===== src/rtl/serial_subtractor.sv =====
// Bit-serial two's-complement subtractor: a - b - borrow_in, LSB first, one bit per clock.
// Define SERIAL_SUB_OVF_EN to add the signed-overflow output ovf.
module serial_subtractor #(
    parameter int unsigned WIDTH = 8
) (
    input  logic             clk,
    input  logic             rst_n,
    input  logic             in_valid,
    output logic             in_ready,
    input  logic [WIDTH-1:0] a,
    input  logic [WIDTH-1:0] b,
    input  logic             borrow_in,
    output logic             out_valid,
    input  logic             out_ready,
    output logic [WIDTH-1:0] diff,
    output logic             borrow
`ifdef SERIAL_SUB_OVF_EN
    ,
    output logic             ovf
`endif
);

    localparam int unsigned CW = $clog2(WIDTH);
    localparam logic [CW-1:0] LAST_BIT = CW'(WIDTH - 1);

    typedef enum logic [1:0] {
        S_IDLE,
        S_RUN,
        S_DONE
    } state_t;

    state_t            state_q, state_d;
    logic [WIDTH-1:0]  a_q, a_d;
    logic [WIDTH-1:0]  b_q, b_d;
    logic [WIDTH-1:0]  diff_q, diff_d;
    logic              br_q, br_d;
    logic              borrow_q, borrow_d;
    logic [CW-1:0]     cnt_q, cnt_d;
`ifdef SERIAL_SUB_OVF_EN
    logic              ovf_q, ovf_d;
`endif

    logic              bit_diff;
    logic              bit_borrow;

    // Single full-subtractor cell on the operand LSBs.
    always_comb begin
        bit_diff   = a_q[0] ^ b_q[0] ^ br_q;
        bit_borrow = (~a_q[0] & b_q[0]) | (~(a_q[0] ^ b_q[0]) & br_q);
    end

    always_comb begin
        state_d  = state_q;
        a_d      = a_q;
        b_d      = b_q;
        diff_d   = diff_q;
        br_d     = br_q;
        borrow_d = borrow_q;
        cnt_d    = cnt_q;
`ifdef SERIAL_SUB_OVF_EN
        ovf_d    = ovf_q;
`endif
        in_ready  = (state_q == S_IDLE);
        out_valid = (state_q == S_DONE);

        case (state_q)
            S_IDLE: begin
                if (in_valid) begin
                    a_d     = a;
                    b_d     = b;
                    br_d    = borrow_in;
                    cnt_d   = '0;
                    state_d = S_RUN;
                end
            end
            S_RUN: begin
                a_d    = a_q >> 1;
                b_d    = b_q >> 1;
                diff_d = {bit_diff, diff_q[WIDTH-1:1]};
                br_d   = bit_borrow;
                cnt_d  = cnt_q + CW'(1);
                if (cnt_q == LAST_BIT) begin
                    borrow_d = bit_borrow;
`ifdef SERIAL_SUB_OVF_EN
                    // Borrow into the MSB differing from borrow out of it flags signed overflow.
                    ovf_d    = br_q ^ bit_borrow;
`endif
                    state_d  = S_DONE;
                end
            end
            S_DONE: begin
                if (out_ready) begin
                    state_d = S_IDLE;
                end
            end
            default: begin
                state_d = S_IDLE;
            end
        endcase
    end

    always_ff @(posedge clk or negedge rst_n) begin
        if (!rst_n) begin
            state_q  <= S_IDLE;
            a_q      <= '0;
            b_q      <= '0;
            diff_q   <= '0;
            br_q     <= 1'b0;
            borrow_q <= 1'b0;
            cnt_q    <= '0;
`ifdef SERIAL_SUB_OVF_EN
            ovf_q    <= 1'b0;
`endif
        end else begin
            state_q  <= state_d;
            a_q      <= a_d;
            b_q      <= b_d;
            diff_q   <= diff_d;
            br_q     <= br_d;
            borrow_q <= borrow_d;
            cnt_q    <= cnt_d;
`ifdef SERIAL_SUB_OVF_EN
            ovf_q    <= ovf_d;
`endif
        end
    end

    assign diff   = diff_q;
    assign borrow = borrow_q;
`ifdef SERIAL_SUB_OVF_EN
    assign ovf    = ovf_q;
`endif

endmodule


===== config.mk =====
export PLATFORM = ihp-sg13g2
export DESIGN_NAME = serial_subtractor
export DESIGN_NICKNAME = d
export VERILOG_FILES = /design/src/rtl/serial_subtractor.sv
export SDC_FILE = /design/constraint.sdc
export NUM_CORES = 1
export LEC_CHECK = 0
export BUFFER_PORTS_ARGS = -buffer_cell sg13g2_buf_4
export CAP_MARGIN = 5
export CORE_MARGIN = 20
export CORE_UTILIZATION = 55
export CTS_CLUSTER_DIAMETER = 80
export DETAILED_ROUTE_END_ITERATION = 8
export PLACE_DENSITY_LB_ADDON = 0.2
export SYNTH_ARGS = -nofsm -noshare
export SYNTH_HDL_FRONTEND = slang
export SYNTH_SLANG_ARGS = --single-unit

===== constraint.sdc =====
create_clock -name clk -period 1.1 [get_ports clk]
set_input_delay 0.22 -clock clk [delete_from_list [all_inputs] [get_ports clk]]
set_output_delay 0.22 -clock clk [all_outputs]
set_load 0.1 [all_outputs]

==> results of run 1 <==
==> state kept, by name (all words and copies together), names as in the netlist <==
name	cells
borrow	1
cnt_q	3
a_q	8
diff	8
b_q	8
state_q	2
br_q	1
==> critical path: cells and delay by family (launching register included) <==
family | cells | cell delay, ns
buffers and inverters | 2 | 0.24
AND/OR/NAND/NOR | 1 | 0.10
flip-flops | 1 | 0.22
==> power by group through the flow <==
stage	clock (mW)	sequential [mW]	combinational [mW]
2_1_floorplan	0	3.00	1.50
3_3_place_gp	0	2.52	2.26
3_5_place_dp	0	2.54	2.32
4_1_cts	0.567	2.53	2.33
5_1_grt	0.617	2.58	2.48
6_report	0.554	2.53	2.33
==> cells in the final DEF, fill, tap and decap left out <==
cell,netlist,final
nand2_1,5,5
buf_8,4,4
nand3_1,1,1
a22oi_1,3,3
dfrbpq_2,0,2
mux2_2,7,7
nand2b_1,3,3
buf_1,0,9
nand4_1,2,2
dfrbpq_1,31,29
buf_2,0,3
o21ai_1,10,10
buf_4,0,38
xnor2_1,1,1
nor2_1,5,3
mux2_1,30,30
nor2b_1,3,3
xor2_1,1,1
nor2_2,0,2
inv_1,4,5
nand2b_2,1,1
a21oi_1,3,3
==> cell type report <==
cell class | count | area, sq um | area share (%)
Sequential cell | 31 | 1520 | 45.7
Clock buffer | 9 | 131 | 3.92
Clock inverter | 1 | 5.44 | 0.163
Multi-Input combinational cell | 75 | 1040 | 31.3
Inverter | 4 | 21.8 | 0.654
Timing Repair Buffer | 45 | 608 | 18.2
==> worst max-delay path by stage <==
stage	from	to	slack [ns]	cells after the start
3_5_place_dp	in_valid	b_q[1]	0.11	4
5_1_grt	state_q[0]	out_valid	0.04	3
6_report	state_q[0]	out_valid	0.1	3
4_1_cts	state_q[0]	in_ready	0.02	3
3_3_place_gp	state_q[1]	a_q[3]	0.14	4
2_1_floorplan	state_q[1]	state_q[1]	0.17	4
==> cell families after synthesis <==
| family | share of synthesized area, % |
|---|---|
| buffers and inverters | 7.49 |
| AND/OR/NAND/NOR | 6.24 |
| multiplexers | 24.8 |
| flip-flops | 55.0 |
| XOR/XNOR | 1.05 |
| AO/OA/AOI/OAI | 5.45 |
==> layer usage <==
layer | GRT usage [%] | wire length, microns
Metal4 | 0 | 35
Metal2 | 14.1 | 2420
Metal5 | 0 | 0
Metal3 | 8.50 | 1860
==> metrics by stage <==
stage | hold WS, ns | area [sq um] | power, mW | instances
2_1_floorplan | 0.279 | 2770 | 4.50 | 116
3_3_place_gp | 0.283 | 3170 | 4.78 | 155
3_5_place_dp | 0.294 | 3170 | 4.86 | 155
4_1_cts | 0.200 | 3320 | 5.43 | 165
5_1_grt | 0.189 | 3330 | 5.67 | 165
6_report | 0.201 | 3330 | 5.41 | 165
==> qor.txt, run 1 <==
Overall global routing resource usage -> 5.47%
Timing-limited maximum frequency -> 1.00 GHz
Floorplan row count -> 18
Largest net degree at the start of global routing -> 9
Routed WL per cell -> 26.1 microns
Number of hold buffers added after cts -> 0
Dominant register cell in the synthesized netlist -> dfrbpq_1
Crit Path Category -> flop to output pin
Die Height -> 111 microns
Outcome -> complete, no violations
Worst skew pair latency -> 0.22 ns
Library cell with the largest summed area after synthesis -> dfrbpq_1
Share of layout cells above drive strength 1 -> 34.5%
Worst setup slack after layout -> 0.0998 ns
Relative slew slack -> 91.0%
Gr ovfl total -> 0
Starting Density -> 57.5%
Growth of design area from synthesis to finish -> 20.6%
Reg-to-reg endpoint -> a_q[5]
Number of gates resized after CTS -> 1
Slowest stage delay, CP -> 0.22 ns
Number of max-fanout violations in the final report -> 0
Die area -> 0.0123 sq mm
Filler cell count -> 197
Worst Hold Launch -> out_ready
CTS tree -> done
DR DRC count -> 0
CTS Root Cell -> buf_4
CTS buffer count -> 9
Portion of the clock cycle consumed by the worst path in the final layout -> 90.9%
Vias in the first global route -> 1058
Critical path arrival -> 0.78 ns
RSZ-0062 raised after global routing -> false
Mean instance size in the synthesized netlist -> 23.8 sq um
Required @ worst endpoint -> 0.88 ns
Number of endpoints with negative hold slack in the final report -> 0
Setup total negative slack -> 0 ns
R2r startpoint -> state_q[1]
Maximum number of buffers from clock root to sink -> 2
Path type of the worst min-delay path -> input port to flop
Post-Synthesis Cells -> 116
Number of vias per cell after detailed routing -> 5.91
Worst-case setup slack after placement -> 0.111 ns
Cell-internal power -> 3.72 mW
Area of the core -> 0.00480 sq mm
Nets -> 187
Sort of element at the end of the critical path -> output pin
Cell Area, Synth -> 0.00276 sq mm
Post-route clock skew -> 0.00698 ns
Vias -> 975
Standard cell with the maximum stage delay on the critical path -> dfrbpq_2
Warnings from Yosys -> 1
Startpoint Class -> flop
Number of optimization iterations in the first detailed-route pass -> 4
Yosys reg bits -> 31
Count of endpoints failing setup in the final report -> 0
Hold-critical path endpoint -> state_q[1]
Number of cells traversed by the worst register-to-register path -> 4
Seq/Total Area, Yosys -> 55.0%
R2R setup slack -> 0.16 ns
Worst hold path depth -> 3
Cell Pwr Density -> 1620 mW/mm^2
Leakage dissipation -> 122 nW
Top area cells in the synthesized netlist -> dfrbpq_1 (55%), mux2_1 (20%), mux2_2 (5.1%)
Final antenna-violating net count -> 0
Placed wire-length estimate -> 3430 microns
Initial antenna violation count -> 0
Portion of total power attributed to the clock network -> 10.2%
Most instantiated library cell after synthesis -> dfrbpq_1
Switching portion of total power -> 31.2%
Post-layout util -> 69.4%
Horizontal die dimension -> 111 microns
Relative contribution of combinational cells to total power -> 43.1%
# H-tree levels -> 3
Area share of the leading cell type in the synthesized netlist -> 55.0%
Count of cell types in the netlist -> 18
Final weighted congestion in routability-driven placement -> 0.510
Tapcells -> 0
Final critical path time including I/O delays and setup -> 1.00 ns
Setup Buffers After CTS -> 0
Number of input and output port buffers inserted -> 31
Number of antenna diodes -> 0
Net count after synthesis -> 137
Peak VDD IR -> 0.00522 V
CTS sink cnt -> 31
Worst-path fanout max -> 7
Max-slew violations -> 0
Final WL -> 4310 microns
Max-cap check violation count -> 0
Clock edge transition at the registers on the reported setup and hold paths -> 0.04 ns
Top cells by instance count after synthesis -> dfrbpq_1 (31), mux2_1 (30), o21ai_1 (10)
I/O pins -> 32
Global-route wire length before repair -> 7060 microns
Count of routing violations after the opening detailed-route iteration -> 45
Net switching power of the design -> 1.69 mW
Sequential group share of total power -> 46.7%
CP Cell Sequence -> buf_2 > nor2_2 > buf_8
Actual slew at the worst max-slew pin -> 0.226 ns
Power figures use the tool's default switching activity.
==> run 2, diff against run 1 <==
REMOVE_ABC_BUFFERS = 1   (was unset)
==> qor.txt, run 2 (synthesis results as in run 1) <==
Worst setup slack after layout -> 0.0884 ns
Area of the core -> 0.00480 sq mm
I/O pins -> 32
Outcome -> complete, no violations
Metal4 WL -> 10 microns
Post-route clock skew -> 0.00396 ns
Most frequent cells in the layout -> buf_4 (40), dfrbpq_1 (31), mux2_1 (30)
Startpoint Class -> flop
Placed wire-length estimate -> 3400 microns
Tapcells -> 0
Number of hold buffers added after cts -> 0
Worst skew pair latency -> 0.21 ns
CTS Root Cell -> buf_4
Portion of the clock cycle consumed by the worst path in the final layout -> 92.0%
Worst-path fanout max -> 4
CP Cell Sequence -> inv_1 > nor2_1 > buf_4
Relative slew slack -> 86.5%
Filler cell count -> 228
R2R setup slack -> 0.09 ns
Crit. Startpoint -> state_q[1]
Metal2 layer wirelength in the final routing -> 2540 microns
Floorplan row count -> 18
DR DRC count -> 0
Number of antenna diodes -> 0
Die area -> 0.0123 sq mm
Slowest stage delay, CP -> 0.21 ns
Number of max-fanout violations in the final report -> 0
Combined buffer and inverter count along the critical path -> 2
# H-tree levels -> 3
CP delay by family, top -> buffers and inverters
Post-layout util -> 69.2%
Count of non-filler cells in the finished layout -> 166
Count of routing violations after the opening detailed-route iteration -> 22
Actual slew at the worst max-slew pin -> 0.338 ns
RSZ-0062 raised after global routing -> false
CTS sink cnt -> 31
Horizontal die dimension -> 111 microns
Routed WL per cell -> 26.0 microns
Overall global routing resource usage -> 5.33%
Placed Instances -> 156
Worst-case setup slack after placement -> 0.0887 ns
Count of endpoints failing setup in the final report -> 0
CTS tree -> done
Number of vias per cell after detailed routing -> 5.73
Final Hold Slack -> 0.207 ns
Setup total negative slack -> 0 ns
Final critical path time including I/O delays and setup -> 1.01 ns
Leakage dissipation -> 116 nW
Nets -> 188
Timing-limited maximum frequency -> 0.988 GHz
Reg-to-reg endpoint -> b_q[1]
Die Height -> 111 microns
Number of optimization iterations in the first detailed-route pass -> 4
Growth of design area from synthesis to finish -> 20.4%
Standard cell with the maximum stage delay on the critical path -> dfrbpq_1
Final weighted congestion in routability-driven placement -> 0.494
Sort of element at the end of the critical path -> output pin
Metal3 routed WL -> 1770 microns
Initial antenna violation count -> 0
Global-route wire length before repair -> 7010 microns
Critical path arrival -> 0.79 ns
R2r startpoint -> state_q[0]
Share of layout cells above drive strength 1 -> 31.9%
Vias -> 951
Crit Path Category -> flop to output pin
Starting Density -> 57.5%
Final WL -> 4320 microns
Gr ovfl total -> 0
Path type of the worst min-delay path -> input port to asynchronous set/reset pin
Cell Pwr Density -> 1610 mW/mm^2
Required @ worst endpoint -> 0.88 ns
Max-cap check violation count -> 0
Number of cells traversed by the worst register-to-register path -> 3
CTS buffer count -> 9
Peak VDD IR -> 0.00724 V
Clock edge transition at the registers on the reported setup and hold paths -> 0.04 ns
Maximum number of buffers from clock root to sink -> 2
Setup Buffers After CTS -> 0
Vias in the first global route -> 1105
Max-slew violations -> 0
Number of gates resized after CTS -> 0
Number of input and output port buffers inserted -> 31
Number of endpoints with negative hold slack in the final report -> 0
Largest net degree at the start of global routing -> 9
Most common library cell in the layout ignoring fill and taps -> buf_4
Final antenna-violating net count -> 0
[run 2: cell types whose count changed in the layout (fill, tap and decap cells not counted), sizes merged]
cell  delta
buf      +1
[run 2: area by class of cell]
type                       count  area [sq um]  share of cell area, %
sequential                    31          1520                   45.7
multi-input combinational     75          1040                   31.2
timing repair buffer          46           611                   18.4
clock buffer                   9           131                   3.93
inverter                       4          21.8                  0.655
clock inverter                 1          5.44                  0.164
[run 2: worst register-to-register path, delay by kind of cell (launching register included)]
kind	cells	stage delay, ns
AO/OA/AOI/OAI	1	0.32
flip-flops	1	0.23
buffers and inverters	1	0.18
multiplexers	1	0.16
[run 2: routing by layer]
layer / part of all wire, % / global-route usage [%] / up-vias
Metal5: 0 / 0 / -
Metal1: - / - / 532
Metal3: 41 / 7.77 / 2
Metal2: 59 / 14.4 / 417
Metal4: 0.23 / 0 / 0
[run 2: where the power goes]
part           internal [mW]  total (mW)  switching, mW
clock network          0.301       0.558          0.257
logic                   1.14        2.29           1.15
registers               2.26        2.51          0.258
total                   3.70        5.36           1.66
[run 2: how the worst max path moves through the flow]
stage,end,slack (ns),cells after the start
after floorplan,a_q[0],-0.24,2
after global placement,a_q[6],0.11,4
after global routing,out_valid,0.004,3
after CTS,out_valid,0.07,3
after detailed placement,a_q[2],0.09,4
final,out_valid,0.09,3
[run 2: per-stage QoR]
stage / area, sq um / power (mW)
6_report: 3320 / 5.36
4_1_cts: 3320 / 5.40
5_1_grt: 3320 / 5.60
2_1_floorplan: 2580 / 4.19
3_3_place_gp: 3190 / 4.78
3_5_place_dp: 3190 / 4.84
==> run 3, diff against run 2 <==
--- a/config.mk
+++ b/config.mk
@@ -7,3 +7,3 @@
 export LEC_CHECK = 0
-export BUFFER_PORTS_ARGS = -buffer_cell sg13g2_buf_4
+export BUFFER_PORTS_ARGS = -buffer_cell sg13g2_buf_1
 export CAP_MARGIN = 5
==> constraint.sdc (replaced) <==
create_clock -name clk -period 1.1 [get_ports clk]
set_input_delay 0 -clock clk [delete_from_list [all_inputs] [get_ports clk]]
set_output_delay 0 -clock clk [all_outputs]
set_load 0.1 [all_outputs]
==> qor.txt, run 3 (synthesis results as in run 1) <==
CTS Root Cell -> buf_4
Gr ovfl total -> 0
Peak VDD IR -> 0.00808 V
Sequential cell area -> 0.00152 sq mm
Routed WL per cell -> 26.3 microns
Combined buffer and inverter count along the critical path -> 1
Die Height -> 111 microns
Most frequent cells in the layout -> buf_1 (32), dfrbpq_1 (31), mux2_1 (30)
Number of antenna diodes -> 0
Metal2 layer wirelength in the final routing -> 2540 microns
Critical path depth in cells -> 3
Crit. Startpoint -> state_q[0]
I/O pins -> 32
Area of the core -> 0.00480 sq mm
Final WL -> 4290 microns
Overall global routing resource usage -> 5.33%
Post-route clock skew -> 0.00530 ns
Cell area after placement -> 0.00294 sq mm
Worst-path fanout max -> 8
Leakage dissipation -> 126 nW
Startpoint Class -> flop
R2R setup slack -> 0.07 ns
Area occupied by multi-input gates -> 0.00104 sq mm
Vias in the first global route -> 1086
Initial antenna violation count -> 0
Path type of the worst min-delay path -> input port to flop
Horizontal die dimension -> 111 microns
Timing-limited maximum frequency -> 0.974 GHz
Final critical path time including I/O delays and setup -> 1.03 ns
Critical path arrival -> 1.13 ns
Global-route wire length before repair -> 6910 microns
Reg-to-reg endpoint -> b_q[5]
Placed wire-length estimate -> 3370 microns
Floorplan row count -> 18
Outcome -> complete, no violations
CP Capture Point -> b_q[5]
Final weighted congestion in routability-driven placement -> 0.485
Actual slew at the worst max-slew pin -> 0.420 ns
CTS sink cnt -> 31
Starting Density -> 57.5%
Placed Instances -> 152
Max-slew violations -> 0
Nets -> 185
Count of non-filler cells in the finished layout -> 163
Largest net degree at the start of global routing -> 9
Final non-filler cell area -> 0.00310 sq mm
Final Hold Slack -> 0.0274 ns
Slowest stage delay, CP -> 0.30 ns
RSZ-0062 raised after global routing -> false
Portion of the clock cycle consumed by the worst path in the final layout -> 93.3%
Maximum number of buffers from clock root to sink -> 2
Number of cells traversed by the worst register-to-register path -> 3
Number of vias per cell after detailed routing -> 5.94
Count of endpoints failing setup in the final report -> 0
Die area -> 0.0123 sq mm
Final total power -> 5.21 mW
R2r startpoint -> state_q[0]
Number of input and output port buffers inserted -> 31
Required @ worst endpoint -> 1.20 ns
Metal4 WL -> 26 microns
Vias -> 969
Final antenna-violating net count -> 0
# H-tree levels -> 3
Growth of design area from synthesis to finish -> 12.2%
Metal3 routed WL -> 1720 microns
Cell Pwr Density -> 1680 mW/mm^2
CTS buffer count -> 9
Tapcells -> 0
DR DRC count -> 0
Crit Path Category -> flop to flop
Number of endpoints with negative hold slack in the final report -> 0
CP delay by family, top -> compound AO/OA/AOI/OAI gates
CTS tree -> done
CP Cell Sequence -> o21ai_1 > buf_4 > mux2_1
Sort of element at the end of the critical path -> flop
Most common library cell in the layout ignoring fill and taps -> buf_1
Max-cap check violation count -> 0
Share of layout cells above drive strength 1 -> 16.6%
Number of max-fanout violations in the final report -> 0
Worst skew pair latency -> 0.22 ns
Setup total negative slack -> 0 ns
Number of optimization iterations in the first detailed-route pass -> 4
Clock edge transition at the registers on the reported setup and hold paths -> 0.04 ns
Relative slew slack -> 83.2%
Count of routing violations after the opening detailed-route iteration -> 51
Filler cell count -> 230
Standard cell with the maximum stage delay on the critical path -> o21ai_1
[run 3: changes by cell type in the layout (fill, tap and decap cells not counted)]
cell	before	now
buf_4	40	12
buf_1	10	32
buf_2	2	5
buf_8	3	2
dlygate4sd3_1	0	1
[run 3: through the flow]
step / worst slack (ns) / utilization (%)
global placement: 0.126 / 61.3
detailed placement: 0.0758 / 61.3
finish: 0.0732 / 64.5
CTS: 0.0494 / 64.5
floorplan: -0.242 / -
global route: 0.00239 / 64.5
[run 3: worst min-delay path: stages]
cell     delay [ns]
buf_1          0.06
a22oi_1        0.08
o21ai_1        0.07
[run 3: worst min-delay path by stage]
stage	from	to	depth (start not counted)
2_1_floorplan	rst_n	a_q[0]	0
3_3_place_gp	out_ready	state_q[1]	3
3_5_place_dp	out_ready	state_q[1]	3
4_1_cts	b[7]	b_q[7]	3
5_1_grt	a[7]	a_q[7]	4
6_report	b[7]	b_q[7]	3
[run 3: what timing repair did]
item                                    4_1_cts  5_1_grt
setup buffers                                 0        0
hold endpoints to repair                      1        0
resized for setup                             0        1
hold buffers                                  1        0
endpoints found under the setup margin        0        2
[run 3: area by class of cell]
| class | count | share of cell area [%] |
|---|---|---|
| clock buffers | 9 | 4.22 |
| clock inverters | 1 | 0.176 |
| inverters | 4 | 0.703 |
| multi-input cells | 75 | 33.5 |
| flip-flops and latches | 31 | 49.0 |
| repair buffers | 43 | 12.4 |
[run 3: routing by layer]
layer / global-route usage, % / part of all wire [%] / up-vias
Metal5: 0 / 0 / -
Metal4: 0 / 0.61 / 0
Metal2: 14.8 / 59 / 429
Metal1: - / - / 528
Metal3: 7.48 / 40 / 12
[run 3: report_power, final]
group	total (mW)	switching [mW]	internal, mW
Clock	0.561	0.260	0.301
Sequential	2.50	0.245	2.26
Combinational	2.14	1.15	0.991
